This design was run with a modified .lib file in place of the original IHP SG13G2 PDK's. Gate delays, capacitances and power were changed (see the excerpt below), so these are not the results of the original IHP SG13G2. The PDK's .lef, .gds and wire RC files are unchanged.

**config.mk**
```make
export PLATFORM = ihp-sg13g2
export DESIGN_NAME = mc_ctl
export DESIGN_NICKNAME = d
export VERILOG_FILES = /design/src/rtl/mc_ctl.sv
export SDC_FILE = /design/constraint.sdc
export NUM_CORES = 1
export LEC_CHECK = 0
export BUFFER_PORTS_ARGS = -buffer_cell sg13g2_buf_2
export CORE_ASPECT_RATIO = 1.25
export CORE_MARGIN = 20
export CORE_UTILIZATION = 35
export DETAILED_ROUTE_END_ITERATION = 8
export HOLD_SLACK_MARGIN = 0.06
export LIB_FILES = /design/modified/sg13g2_stdcell_typ_1p20V_25C.lib
export PLACE_DENSITY = 0.62
export SLEW_MARGIN = 5
export SYNTH_ARGS = -nofsm -noshare
export SYNTH_HDL_FRONTEND = slang
export SYNTH_SLANG_ARGS = --single-unit
```
**constraint.sdc**
```tcl
create_clock -name clk -period 1.6 [get_ports clk]
set_input_delay 0 -clock clk [delete_from_list [all_inputs] [get_ports clk]]
set_output_delay 0 -clock clk [all_outputs]
set_load 0.01 [all_outputs]
```
**src/rtl/mc_ctl.sv**
```systemverilog
// Multi-cycle MIPS-subset control FSM: FETCH/DECODE/EXEC/MEM/WB sequencing with
// variable-latency memory handshake, stall, timeout/illegal traps and retire count.
module mc_ctl #(
    parameter int ALUOP_W     = 5,
    parameter int MEM_TIMEOUT = 15,
    parameter int CNT_W       = 32
) (
    input  logic               clk,
    input  logic               reset,
    input  logic [5:0]         opcode,
    input  logic [5:0]         funct,
    input  logic               mem_ready,
    input  logic               alu_zero,
    input  logic               stall,
    output logic               ir_write,
    output logic               pc_write,
    output logic [1:0]         pc_src,
    output logic               iord,
    output logic               reg_dst,
    output logic               alu_src,
    output logic               reg_write,
    output logic               mem_read,
    output logic               mem_write,
    output logic               mem_to_reg,
    output logic [ALUOP_W-1:0] alu_op,
    output logic               illegal,
    output logic               mem_err,
    output logic [CNT_W-1:0]   retired
);
    typedef enum logic [2:0] {S_FETCH, S_DECODE, S_EXEC, S_MEM, S_WB, S_TRAP} state_t;
    typedef enum logic [2:0] {C_RALU, C_SHIFT, C_IALU, C_LW, C_SW, C_BEQ, C_J, C_BAD} cls_t;

    localparam logic [4:0] OP_ADD = 5'b00000, OP_SUB = 5'b00001, OP_AND = 5'b11000,
                           OP_NOR = 5'b10001, OP_OR  = 5'b11110, OP_XOR = 5'b10110,
                           OP_SLT = 5'b00111, OP_SLL = 5'b01000, OP_SRL = 5'b01001,
                           OP_SRA = 5'b01011;

    // Wait counter only needs to reach MEM_TIMEOUT-1; the trap fires on that cycle.
    localparam int WC_W = (MEM_TIMEOUT > 1) ? $clog2(MEM_TIMEOUT) : 1;
    localparam logic [WC_W-1:0] WC_LAST = WC_W'((MEM_TIMEOUT > 0) ? MEM_TIMEOUT - 1 : 0);

    state_t           state;
    cls_t             cls_q, dec_cls;
    logic [4:0]       op_q, dec_op;
    logic [WC_W-1:0]  wcnt;
    logic [CNT_W-1:0] retired_q;
    logic             illegal_q, mem_err_q;
    logic             timeout;

    assign timeout = (MEM_TIMEOUT > 0) && !mem_ready && (wcnt == WC_LAST);

    always_comb begin
        dec_cls = C_BAD;
        dec_op  = OP_ADD;
        case (opcode)
            6'b000000: begin
                case (funct)
                    6'b100000: begin dec_cls = C_RALU;  dec_op = OP_ADD; end
                    6'b100010: begin dec_cls = C_RALU;  dec_op = OP_SUB; end
                    6'b100100: begin dec_cls = C_RALU;  dec_op = OP_AND; end
                    6'b100111: begin dec_cls = C_RALU;  dec_op = OP_NOR; end
                    6'b100101: begin dec_cls = C_RALU;  dec_op = OP_OR;  end
                    6'b100110: begin dec_cls = C_RALU;  dec_op = OP_XOR; end
                    6'b101010: begin dec_cls = C_RALU;  dec_op = OP_SLT; end
                    6'b000000: begin dec_cls = C_SHIFT; dec_op = OP_SLL; end
                    6'b000010: begin dec_cls = C_SHIFT; dec_op = OP_SRL; end
                    6'b000011: begin dec_cls = C_SHIFT; dec_op = OP_SRA; end
                    default:   dec_cls = C_BAD;
                endcase
            end
            6'b001000: begin dec_cls = C_IALU; dec_op = OP_ADD; end
            6'b001100: begin dec_cls = C_IALU; dec_op = OP_AND; end
            6'b001101: begin dec_cls = C_IALU; dec_op = OP_OR;  end
            6'b001110: begin dec_cls = C_IALU; dec_op = OP_XOR; end
            6'b100011: dec_cls = C_LW;
            6'b101011: dec_cls = C_SW;
            6'b000100: begin dec_cls = C_BEQ; dec_op = OP_SUB; end
            6'b000010: dec_cls = C_J;
            default:   dec_cls = C_BAD;
        endcase
    end

    always_ff @(posedge clk) begin
        if (reset) begin
            state     <= S_FETCH;
            cls_q     <= C_RALU;
            op_q      <= OP_ADD;
            wcnt      <= '0;
            retired_q <= '0;
            illegal_q <= 1'b0;
            mem_err_q <= 1'b0;
        end else if (!stall) begin
            case (state)
                S_FETCH, S_MEM: begin
                    if (mem_ready) begin
                        wcnt <= '0;
                        if (state == S_FETCH)   state <= S_DECODE;
                        else if (cls_q == C_LW) state <= S_WB;
                        else begin
                            state     <= S_FETCH;
                            retired_q <= retired_q + CNT_W'(1);
                        end
                    end else if (timeout) begin
                        mem_err_q <= 1'b1;
                        state     <= S_TRAP;
                    end else begin
                        wcnt <= wcnt + WC_W'(1);
                    end
                end
                S_DECODE: begin
                    cls_q <= dec_cls;
                    op_q  <= dec_op;
                    if (dec_cls == C_BAD) begin
                        illegal_q <= 1'b1;
                        state     <= S_TRAP;
                    end else if (dec_cls == C_J) begin
                        retired_q <= retired_q + CNT_W'(1);
                        wcnt      <= '0;
                        state     <= S_FETCH;
                    end else begin
                        state <= S_EXEC;
                    end
                end
                S_EXEC: begin
                    wcnt <= '0;
                    if (cls_q == C_BEQ) begin
                        retired_q <= retired_q + CNT_W'(1);
                        state     <= S_FETCH;
                    end else if (cls_q == C_LW || cls_q == C_SW) begin
                        state <= S_MEM;
                    end else begin
                        state <= S_WB;
                    end
                end
                S_WB: begin
                    retired_q <= retired_q + CNT_W'(1);
                    wcnt      <= '0;
                    state     <= S_FETCH;
                end
                default: state <= S_TRAP;
            endcase
        end
    end

    // Strobes drop under stall; address/mux selects keep their state values.
    always_comb begin
        logic [4:0] aop;
        ir_write   = 1'b0;
        pc_write   = 1'b0;
        pc_src     = 2'd0;
        iord       = 1'b0;
        reg_dst    = 1'b0;
        alu_src    = 1'b0;
        reg_write  = 1'b0;
        mem_read   = 1'b0;
        mem_write  = 1'b0;
        mem_to_reg = 1'b0;
        aop        = OP_ADD;
        if (!reset) begin
            case (state)
                S_FETCH: begin
                    mem_read = !stall;
                    ir_write = mem_ready && !stall;
                    pc_write = mem_ready && !stall;
                end
                S_DECODE: begin
                    if (dec_cls == C_J) begin
                        pc_write = !stall;
                        pc_src   = 2'd2;
                    end
                end
                S_EXEC: begin
                    aop     = op_q;
                    alu_src = (cls_q == C_SHIFT) || (cls_q == C_IALU) ||
                              (cls_q == C_LW) || (cls_q == C_SW);
                    if (cls_q == C_BEQ) begin
                        pc_write = alu_zero && !stall;
                        pc_src   = 2'd1;
                    end
                end
                S_MEM: begin
                    iord      = 1'b1;
                    alu_src   = 1'b1;
                    mem_read  = (cls_q == C_LW) && !stall;
                    mem_write = (cls_q == C_SW) && !stall;
                end
                S_WB: begin
                    reg_write  = !stall;
                    reg_dst    = (cls_q == C_IALU) || (cls_q == C_LW);
                    mem_to_reg = (cls_q == C_LW);
                end
                default: ;
            endcase
        end
        alu_op = ALUOP_W'(aop);
    end

    assign illegal = illegal_q && !reset;
    assign mem_err = mem_err_q && !reset;
    assign retired = reset ? '0 : retired_q;
endmodule

```
**ihp-sg13g2_excerpts/config.mk**
```make
# Excerpt of ihp-sg13g2/config.mk
# The design's config.mk overrides what is set with ?=.
export DONT_USE_CELLS += \
sg13g2_lgcp_1 \
sg13g2_sighold \
sg13g2_slgcp_1 \
sg13g2_dfrbp_2
export MIN_ROUTING_LAYER    ?= Metal2
export MAX_ROUTING_LAYER    ?= Metal5
```
**ihp-sg13g2_excerpts/tech.lef**
```lef
# Excerpt of ihp-sg13g2/lef/sg13g2_tech.lef
LAYER Metal2
  TYPE ROUTING ;
  DIRECTION VERTICAL ;
  PITCH 0.48 ;
  WIDTH 0.20 ;
END Metal2
LAYER Metal3
  TYPE ROUTING ;
  DIRECTION HORIZONTAL ;
  PITCH 0.42 ;
  WIDTH 0.20 ;
END Metal3
LAYER Metal4
  TYPE ROUTING ;
  DIRECTION VERTICAL ;
  PITCH 0.48 ;
  WIDTH 0.20 ;
END Metal4
LAYER Metal5
  TYPE ROUTING ;
  DIRECTION HORIZONTAL ;
  PITCH 0.42 ;
  WIDTH 0.20 ;
END Metal5
# Excerpt of ihp-sg13g2/lef/sg13g2_stdcell.lef
SITE CoreSite
  CLASS CORE ;
  SIZE 0.48 BY 3.78 ;
END CoreSite
```
**ihp-sg13g2_excerpts/setRC.tcl**
```tcl
# Excerpt of ihp-sg13g2/setRC.tcl
# kohm/um and pF/um, for estimates until the routed wires are extracted.
set_layer_rc -layer Metal2 -resistance 2.53519E-03 -capacitance 1.69121E-04
set_layer_rc -layer Metal3 -resistance 1.54329E-03 -capacitance 1.82832E-04
set_layer_rc -layer Metal4 -resistance 6.31424E-04 -capacitance 1.66454E-04
set_layer_rc -layer Metal5 -resistance 6.84051E-04 -capacitance 8.57431E-05
set_wire_rc -signal -resistance 2.07259E-03 -capacitance 1.73072E-04
set_wire_rc -clock -resistance 2.48603E-03 -capacitance 1.44812E-04
```
**ihp-sg13g2_excerpts/modified/cells.lib**
```liberty
/* modified .lib (not the original values) */
/* An excerpt, not the whole library; the values are the modified ones that the flow read. Cells:
   for some kinds of gate, the type with the most instances after synthesis. Some cells of the worst
   setup path after layout are included. Delay tables are given for some arcs of that path, cut to
   the rows and columns near its slews and loads. Of an arc's conditions, only those that set its
   delay on the path are kept. Further tables are examples, with their first few index points only.
   Other cells, attributes and tables are omitted. */
/* /design/modified/sg13g2_stdcell_typ_1p20V_25C.lib (modified) */
library (sg13g2_stdcell_typ_1p20V_25C) {
  delay_model : table_lookup;
  capacitive_load_unit (1,pf);
  leakage_power_unit : "1pW";
  time_unit : "1ns";
  voltage_unit : "1V";
  nom_voltage : 1.2;
  power_lut_template (POWER_7x7ds1) {
    variable_1 : input_transition_time;
    variable_2 : total_output_net_capacitance;
  }
  lu_table_template (TIMING_DELAY_7x7ds1) {
    variable_1 : input_net_transition;
    variable_2 : total_output_net_capacitance;
  }
  power_lut_template (passive_POWER_7x1ds1) {
    variable_1 : input_transition_time;
  }
  cell (sg13g2_a221oi_1) {
    area : 14.5152;
    cell_leakage_power : 176.799;
    pin (Y) {
      direction : "output";
      function : "!((A1*A2)+(B1*B2)+C1)";
      max_capacitance : 0.3;
      timing () {
        related_pin : "A2";
        timing_sense : negative_unate;
        timing_type : combinational;
        when : "(A1 * B1 * !B2 * !C1)";
        cell_rise (TIMING_DELAY_7x7ds1) {
          index_1 ("0.174, 0.3294");
          index_2 ("0.0234, 0.039, 0.0648");
          values ( \
            "0.272452, 0.372941, 0.538792", \
            "0.303343, 0.405009, 0.57101" \
          );
        }
      }
    }
    pin (A1) {
      direction : "input";
      capacitance : 0.00350053;
    }
    pin (A2) {
      direction : "input";
      capacitance : 0.00354291;
    }
    pin (B1) {
      direction : "input";
      capacitance : 0.00345095;
    }
    pin (B2) {
      direction : "input";
      capacitance : 0.0035643;
    }
    pin (C1) {
      direction : "input";
      capacitance : 0.00336996;
    }
  }
  cell (sg13g2_and2_1) {
    area : 9.072;
    cell_leakage_power : 141.738;
    pin (X) {
      direction : "output";
      function : "(A*B)";
      max_capacitance : 0.3;
      timing () {
        related_pin : "A";
        timing_sense : positive_unate;
        timing_type : combinational;
        cell_rise (TIMING_DELAY_7x7ds1) {
          index_1 ("0.0186, 0.0966, 0.174");
          index_2 ("0.001, 0.0234, 0.039");
          values ( \
            "0.0735902, 0.149941, 0.198451", \
            "0.109321, 0.186752, 0.235178", \
            "0.132768, 0.211116, 0.259793" \
          );
        }
      }
    }
    pin (A) {
      direction : "input";
      capacitance : 0.0022883;
    }
    pin (B) {
      direction : "input";
      capacitance : 0.00228251;
    }
  }
  cell (sg13g2_buf_1) {
    area : 7.2576;
    cell_leakage_power : 193.055;
    pin (X) {
      direction : "output";
      function : "A";
      max_capacitance : 0.3;
      timing () {
        related_pin : "A";
        timing_sense : positive_unate;
        timing_type : combinational;
        cell_rise (TIMING_DELAY_7x7ds1) {
          index_1 ("0.3294, 0.6408, 1.263");
          index_2 ("0.001, 0.0234, 0.039");
          values ( \
            "0.108985, 0.166217, 0.201873", \
            "0.141086, 0.204187, 0.239536", \
            "0.184304, 0.258441, 0.293726" \
          );
        }
      }
    }
    pin (A) {
      direction : "input";
      capacitance : 0.00264817;
    }
  }
  cell (sg13g2_buf_2) {
    area : 9.072;
    pin (X) {
      direction : "output";
      function : "A";
      max_capacitance : 0.6;
      timing () {
        related_pin : "A";
        timing_sense : positive_unate;
        timing_type : combinational;
        cell_fall (TIMING_DELAY_7x7ds1) {
          index_1 ("0.0186, 0.0966");
          index_2 ("0.001, 0.0468");
          values ( \
            "0.0500591, 0.100506", \
            "0.0798095, 0.131322" \
          );
        }
      }
    }
    pin (A) {
      direction : "input";
      capacitance : 0.00306453;
    }
  }
  cell (sg13g2_dfrbpq_1) {
    area : 48.9888;
    cell_leakage_power : 592.199;
    pin (Q) {
      direction : "output";
      function : "IQ";
      max_capacitance : 0.3;
      timing () {
        related_pin : "CLK";
        timing_sense : non_unate;
        timing_type : rising_edge;
        cell_rise (TIMING_DELAY_7x7ds1) {
          index_1 ("0.0186, 0.0966");
          index_2 ("0.001, 0.0234, 0.039");
          values ( \
            "0.110982, 0.157305, 0.188059", \
            "0.137657, 0.184388, 0.215225" \
          );
        }
      }
    }
    pin (CLK) {
      direction : "input";
      capacitance : 0.00274198;
      internal_power () {
        rise_power (passive_POWER_7x1ds1) {
          index_1 ("0.0186, 0.0966");
          values ( \
            "0.0101631, 0.00980766" \
          );
        }
      }
    }
    pin (D) {
      direction : "input";
      capacitance : 0.00140542;
    }
    pin (RESET_B) {
      direction : "input";
      capacitance : 0.00503579;
    }
    ff (IQ,IQN) {
      clear : "RESET_B'";
      clocked_on : "CLK";
      next_state : "D";
    }
  }
  cell (sg13g2_dlygate4sd3_1) {
    area : 16.3296;
    pin (X) {
      direction : "output";
      function : "A";
      max_capacitance : 0.3;
      timing () {
        related_pin : "A";
        timing_sense : positive_unate;
        timing_type : combinational;
        cell_fall (TIMING_DELAY_7x7ds1) {
          index_1 ("0.0186, 0.0966");
          index_2 ("0.001, 0.0234");
          values ( \
            "0.294323, 0.358383", \
            "0.329701, 0.393742" \
          );
        }
      }
    }
    pin (A) {
      direction : "input";
      capacitance : 0.00175705;
    }
  }
  cell (sg13g2_inv_1) {
    area : 5.4432;
    cell_leakage_power : 63.6332;
    pin (Y) {
      direction : "output";
      function : "!(A)";
      max_capacitance : 0.3;
      timing () {
        related_pin : "A";
        timing_sense : negative_unate;
        timing_type : combinational;
        cell_rise (TIMING_DELAY_7x7ds1) {
          index_1 ("0.0186, 0.0966");
          index_2 ("0.001, 0.0234, 0.039");
          values ( \
            "0.0160405, 0.0662196, 0.0999469", \
            "0.0310701, 0.0993556, 0.134427" \
          );
        }
      }
    }
    pin (A) {
      direction : "input";
      capacitance : 0.00358431;
    }
  }
  cell (sg13g2_mux2_1) {
    area : 18.144;
    cell_leakage_power : 300.534;
    pin (X) {
      direction : "output";
      function : "(!S*A0)+(S*A1)";
      max_capacitance : 0.3;
      timing () {
        related_pin : "A0";
        timing_sense : positive_unate;
        timing_type : combinational;
        cell_rise (TIMING_DELAY_7x7ds1) {
          index_1 ("0.0186, 0.0966, 0.174");
          index_2 ("0.001, 0.0234, 0.039");
          values ( \
            "0.0730967, 0.138437, 0.179507", \
            "0.105955, 0.171603, 0.212762", \
            "0.128315, 0.194789, 0.236081" \
          );
        }
      }
    }
    pin (A0) {
      direction : "input";
      capacitance : 0.00230786;
    }
    pin (A1) {
      direction : "input";
      capacitance : 0.00239423;
    }
    pin (S) {
      direction : "input";
      capacitance : 0.00419176;
    }
  }
  cell (sg13g2_nand2_1) {
    area : 7.2576;
    cell_leakage_power : 75.5584;
    pin (Y) {
      direction : "output";
      function : "!(A*B)";
      max_capacitance : 0.3;
    }
    pin (A) {
      direction : "input";
      capacitance : 0.00251076;
    }
    pin (B) {
      direction : "input";
      capacitance : 0.00259096;
    }
  }
  cell (sg13g2_nand4_1) {
    area : 10.8864;
    pin (Y) {
      direction : "output";
      function : "!(A*B*C*D)";
      max_capacitance : 0.3;
      timing () {
        related_pin : "B";
        timing_sense : negative_unate;
        timing_type : combinational;
        cell_fall (TIMING_DELAY_7x7ds1) {
          index_1 ("0.0186, 0.0966, 0.174");
          index_2 ("0.001, 0.0234");
          values ( \
            "0.0527052, 0.184407", \
            "0.0718573, 0.208106", \
            "0.0854966, 0.23058" \
          );
        }
      }
    }
    pin (A) {
      direction : "input";
      capacitance : 0.0024978;
    }
    pin (B) {
      direction : "input";
      capacitance : 0.002619;
    }
    pin (C) {
      direction : "input";
      capacitance : 0.00263529;
    }
    pin (D) {
      direction : "input";
      capacitance : 0.00260943;
    }
  }
  cell (sg13g2_nor2_1) {
    area : 7.2576;
    cell_leakage_power : 101.167;
    pin (Y) {
      direction : "output";
      function : "!(A+B)";
      max_capacitance : 0.3;
      internal_power () {
        related_pin : "B";
        rise_power (POWER_7x7ds1) {
          index_1 ("0.0186, 0.0966");
          index_2 ("0.001, 0.0234, 0.039");
          values ( \
            "0.0015888, 0.00188597, 0.00188775", \
            "0.00152947, 0.00170581, 0.00173107" \
          );
        }
      }
    }
    pin (A) {
      direction : "input";
      capacitance : 0.0026758;
    }
    pin (B) {
      direction : "input";
      capacitance : 0.00256877;
    }
  }
  cell (sg13g2_nor2b_1) {
    area : 9.072;
    pin (Y) {
      direction : "output";
      function : "!(A+!B_N)";
      max_capacitance : 0.3;
      timing () {
        related_pin : "A";
        timing_sense : negative_unate;
        timing_type : combinational;
        cell_rise (TIMING_DELAY_7x7ds1) {
          index_1 ("0.0186, 0.0966, 0.174");
          index_2 ("0.001, 0.0234");
          values ( \
            "0.0254318, 0.121023", \
            "0.041943, 0.146419", \
            "0.0508437, 0.170497" \
          );
        }
      }
    }
    pin (A) {
      direction : "input";
      capacitance : 0.00257266;
    }
    pin (B_N) {
      direction : "input";
      capacitance : 0.00199402;
    }
  }
  cell (sg13g2_o21ai_1) {
    area : 9.072;
    cell_leakage_power : 176.03;
    pin (Y) {
      direction : "output";
      function : "!((A1+A2)*B1)";
      max_capacitance : 0.3;
      timing () {
        related_pin : "A1";
        timing_sense : negative_unate;
        timing_type : combinational;
        cell_rise (TIMING_DELAY_7x7ds1) {
          index_1 ("0.0186, 0.0966, 0.174");
          index_2 ("0.001, 0.0234");
          values ( \
            "0.0621626, 0.207973", \
            "0.0886739, 0.23811", \
            "0.105912, 0.263901" \
          );
        }
      }
    }
    pin (A1) {
      direction : "input";
      capacitance : 0.0034727;
    }
    pin (A2) {
      direction : "input";
      capacitance : 0.00344082;
    }
    pin (B1) {
      direction : "input";
      capacitance : 0.00330592;
    }
  }
  cell (sg13g2_or2_1) {
    area : 9.072;
    cell_leakage_power : 158.555;
    pin (X) {
      direction : "output";
      function : "(A+B)";
      max_capacitance : 0.3;
      timing () {
        related_pin : "A";
        timing_sense : positive_unate;
        timing_type : combinational;
        cell_rise (TIMING_DELAY_7x7ds1) {
          index_1 ("0.0186, 0.0966, 0.174");
          index_2 ("0.001, 0.0234, 0.039");
          values ( \
            "0.060876, 0.132128, 0.179036", \
            "0.101013, 0.17283, 0.219795", \
            "0.126897, 0.199653, 0.246574" \
          );
        }
      }
    }
    pin (A) {
      direction : "input";
      capacitance : 0.00271563;
    }
    pin (B) {
      direction : "input";
      capacitance : 0.00252683;
    }
  }
  cell (sg13g2_tiehi) {
    area : 7.2576;
    cell_leakage_power : 93.4864;
    pin (L_HI) {
      direction : "output";
      function : "1";
    }
  }
  cell (sg13g2_xor2_1) {
    area : 14.5152;
    cell_leakage_power : 225.477;
    pin (X) {
      direction : "output";
      function : "(A^B)";
      max_capacitance : 0.3;
      timing () {
        related_pin : "B";
        timing_sense : positive_unate;
        timing_type : combinational;
        when : "!A";
        cell_fall (TIMING_DELAY_7x7ds1) {
          index_1 ("0.0186, 0.0966, 0.174");
          index_2 ("0.001, 0.0234");
          values ( \
            "0.0995863, 0.174507", \
            "0.137979, 0.214677", \
            "0.164123, 0.24275" \
          );
        }
      }
      internal_power () {
        related_pin : "B";
        rise_power (POWER_7x7ds1) {
          index_1 ("0.0186, 0.0966");
          index_2 ("0.001, 0.0234");
          values ( \
            "0.00549195, 0.00516834", \
            "0.00495336, 0.00491046" \
          );
        }
      }
    }
    pin (A) {
      direction : "input";
      capacitance : 0.00557291;
    }
    pin (B) {
      direction : "input";
      capacitance : 0.00498154;
    }
  }
}
```
Results with the modified .lib:
### The excerpt's cells in the synthesized netlist

Instances and area:

| cell type | count | area of all instances (um^2) |
|---|---|---|
| nor2_1 | 60 | 435.5 |
| dfrbpq_1 | 49 | 2,400.5 |
| nor2b_1 | 45 | 408.2 |
| xor2_1 | 30 | 435.5 |
| buf_1 | 21 | 152.4 |
| nand2_1 | 19 | 137.9 |
| o21ai_1 | 18 | 163.3 |
| nand4_1 | 17 | 185.1 |
| and2_1 | 16 | 145.2 |
| inv_1 | 15 | 81.6 |
| a221oi_1 | 13 | 188.7 |
| or2_1 | 5 | 45.4 |
| buf_2 | 3 | 27.2 |
| mux2_1 | 1 | 18.1 |
| tiehi | 1 | 7.3 |
| types not in the excerpt (18) | 102 | 1,113.8 |
| all cells | 415 | 5,945.6 |

### Slew, load and delay along the final worst setup path

Extracted parasitics: loads include the wires, and delays are computed at the effective capacitance, not at the whole load.

| start of the path | value |
|---|---|
| path kind | input to register |
| input arrival | 0.0000 ns |

Arc by arc:

| cell type | arc | edge in and out | input wire delay (ns) | slew at the input (ns) | fanout | load (pF) | arc delay (ns) |
|---|---|---|---|---|---|---|---|
| dlygate4sd3_1 | A->X | fall->fall | 0.0000 | 0.0001 | 1 | 0.0039 | 0.2942 |
| buf_2 | A->X | fall->fall | 0.0000 | 0.0323 | 6 | 0.0274 | 0.0841 |
| nor2b_1 | A->Y | fall->rise | 0.0002 | 0.0442 | 2 | 0.0085 | 0.0639 |
| nand4_1 | B->Y | rise->fall | 0.0001 | 0.0641 | 4 | 0.0222 | 0.1906 |
| a221oi_1 | A2->Y | fall->rise | 0.0005 | 0.1991 | 7 | 0.0376 | 0.3685 |
| buf_1 | A->X | rise->rise | 0.0008 | 0.3786 | 7 | 0.0279 | 0.1824 |
| nand4_1 | B->Y | rise->fall | 0.0002 | 0.1000 | 1 | 0.0065 | 0.1062 |
| xor2_1 | B->X | fall->fall | 0.0001 | 0.0824 | 1 | 0.0036 | 0.1397 |
| nor2_1 | B->Y | fall->rise | 0.0000 | 0.0641 | 1 | 0.0021 | 0.0399 |

| at the end point | value |
|---|---|
| data arrival time | 1.4716 ns |
| data required time | 1.6627 ns |
| slack | 0.1911 ns |

Results with the modified .lib:
==> run metrics <==
Synth cell types=33; DRT iter0 DRCs=138; initial antenna violation count=0; crit path time final=1.41 ns; Layout Nets=557; PwrDens=363 nW/µm²; total gr overflow=0; post-synthesis area per instance=14.3 µm²; Initial Util=36.6%; wire length of the first global-routing pass=about 19,000 µm; wl on Metal2=6510 µm; Min-Delay Path Depth=5; vias in the first global route=3,081; status=complete, no violations; hold_ws=0.0911 ns; Worst Tran Pin Value=0.379 ns; Max Transition Viols Final=0; max frequency=between 700 and 800 MHz; number of hold violations in the final report=0; most frequent cell after synthesis=nor2_1; I/O pins=67; post-route ant nets=0; Metal3 routed WL=5180 µm; Mapped Area=5950 µm²; vias per cell=5.61; core footprint=16,200 µm²; Inst Count DP=526; dpl ws=between 0.2 and 0.25 ns; TAP cells=0; Die Area=29,100 µm²; Arr. time, crit path=1.47 ns; wire per inst=22.2 µm; Yosys top cell area share=40.4%; clock-pin slew on the worst setup and hold paths=0.02 ns; Post-CTS Setup Repair Bufs=0; Final Non-Filler Cells=545; commonest cells in the synthesized netlist=60 x nor2_1, 49 x dfrbpq_1, 45 x nor2b_1; Clk Tree Root Cell=buf_8; I/O Buffers=66; Die W=approximately 160 µm; Leak=923 nW; required time worst endpoint=1.66 ns; PnR worst setup slack=0.191 ns; register area share after synthesis=40.4%; Final Cycle Share=88.1%; setup_tns=0 ns; critical path class=input port to register; routed length on Metal4=406 µm; total iterations of the first detailed-routing run=4; yosys warns=1; area leader, netlist=dfrbpq_1; unrepaired setup endpoints after global routing=no; top cells by area, synth=dfrbpq_1 40%, nor2_1 7.3%, xor2_1 7.3%; Post-route DRC=0; CTS tree=done; Die Y=~190 µm; Finish-stage setup viols=0; gr usage total=under 10%; peak supply drop=3.60 mV; H-tree levels=3; half-perimeter wire length after placement=9630 µm; FF-to-FF path depth=8; max-fanout violation count=0; Sink Count=49; Routed Wire Length=12,100 µm; # diodes=0; Yosys reg bits=49; std cell rows=37; ys flop type=dfrbpq_1; Final Skew=0.00274 ns; RD Place Congestion=0.546; Gate Count Post-Synth=415; Vias=3,058; startpoint types=input port; crit-path max FO=7; CTS buffer count=9; number of max-cap violations=0; relative slew slack=84.9%; area added between synthesis and finish=20.0%; clk buf depth=2; clock latency on the worst-skew pair=0.15 ns; largest net degree at the start of global routing=9; critical path capture point type=register; share of layout cells above drive strength 1=15.8%; class of the worst hold path=input port to register
-- what timing repair did --
item / in CTS / in global routing
resized for setup: 0 / 0
endpoints found under the hold margin: 2 / 0
hold buffers: 3 / 0
setup endpoints to repair: 0 / 0
-- cell families after synthesis --
family	share of synthesized area, %
compound gates	9.27
xor+xnor	8.54
other cells	0.122
flops	40.4
simple gates	35.5
buf+inv	5.92
mux	0.305
-- layout by cell type (no fill, tap or decap), types with 9 or more instances in the layout --
cell,instances
inv_1,15
dfrbpq_1,49
nand4_1,17
buf_8,9
nand2b_1,15
nor3_1,17
buf_1,26
a221oi_1,13
o21ai_1,18
tiehi,49
xor2_1,30
nand2_1,19
nand3_1,17
buf_2,73
nor2b_1,45
nor2_1,60
and2_1,16
a21oi_1,12
-- final timing paths --
path | start | slack (ns) | to
setup reg to reg | state[2]$_SDFFE_PP0P_ | 0.22 | retired_q[27]$_SDFFE_PP0P_
hold / removal | funct[1] | 0.09 | op_q[0]$_SDFFE_PP0P_
setup / recovery | opcode[4] | 0.19 | retired_q[27]$_SDFFE_PP0P_
hold reg to reg | op_q[4]$_SDFFE_PP0P_ | 0.21 | op_q[4]$_SDFFE_PP0P_
-- sequential cells by signal (all words and copies together) (netlist names) --
name and count:
cls_q 3, state 3, op_q 5, retired_q 32, illegal_q 1, wcnt 4, mem_err_q 1
-- layout make-up --
type	instances	area [µm²]
clock buffers	16	276
fillers	1044	9110
inverters	15	81.6
multi-input cells	321	3190
flip-flops and latches	49	2400
tie cells	49	356
repair buffers	95	836
-- critical path, stage by stage --
cell and delay (ns):
dlygate4sd3_1 0.29, buf_2 0.08, nor2b_1 0.06, nand4_1 0.19, a221oi_1 0.37, buf_1 0.18, nand4_1 0.11, xor2_1 0.14
nor2_1 0.04
-- stage by stage --
step | utilization, % | instance area (µm²) | total power, mW
floorplan | - | 6290 | 1.77
global placement | 41.9 | 6810 | 1.83
detailed placement | 41.9 | 6810 | 1.84
CTS | 43.9 | 7140 | 2.61
global route | 43.9 | 7140 | 2.70
finish | 43.9 | 7140 | 2.59
-- power by group --
part	switching (mW)	total, mW	internal [mW]
Clock	0.336	0.761	0.424
Sequential	0.0223	1.59	1.57
Combinational	0.158	0.240	0.0825
Total	0.516	2.59	2.07
-- metal layers --
metal   vias to the layer above  global-route usage (%)  part of all wire [%]
Metal1                     1656                       -                     -
Metal2                     1332                    15.6                    54
Metal3                       70                    8.70                    43
Metal4                        0                  0.0793                   3.4
Metal5                        -                       0                     0
(Power assumes the default switching activity.)
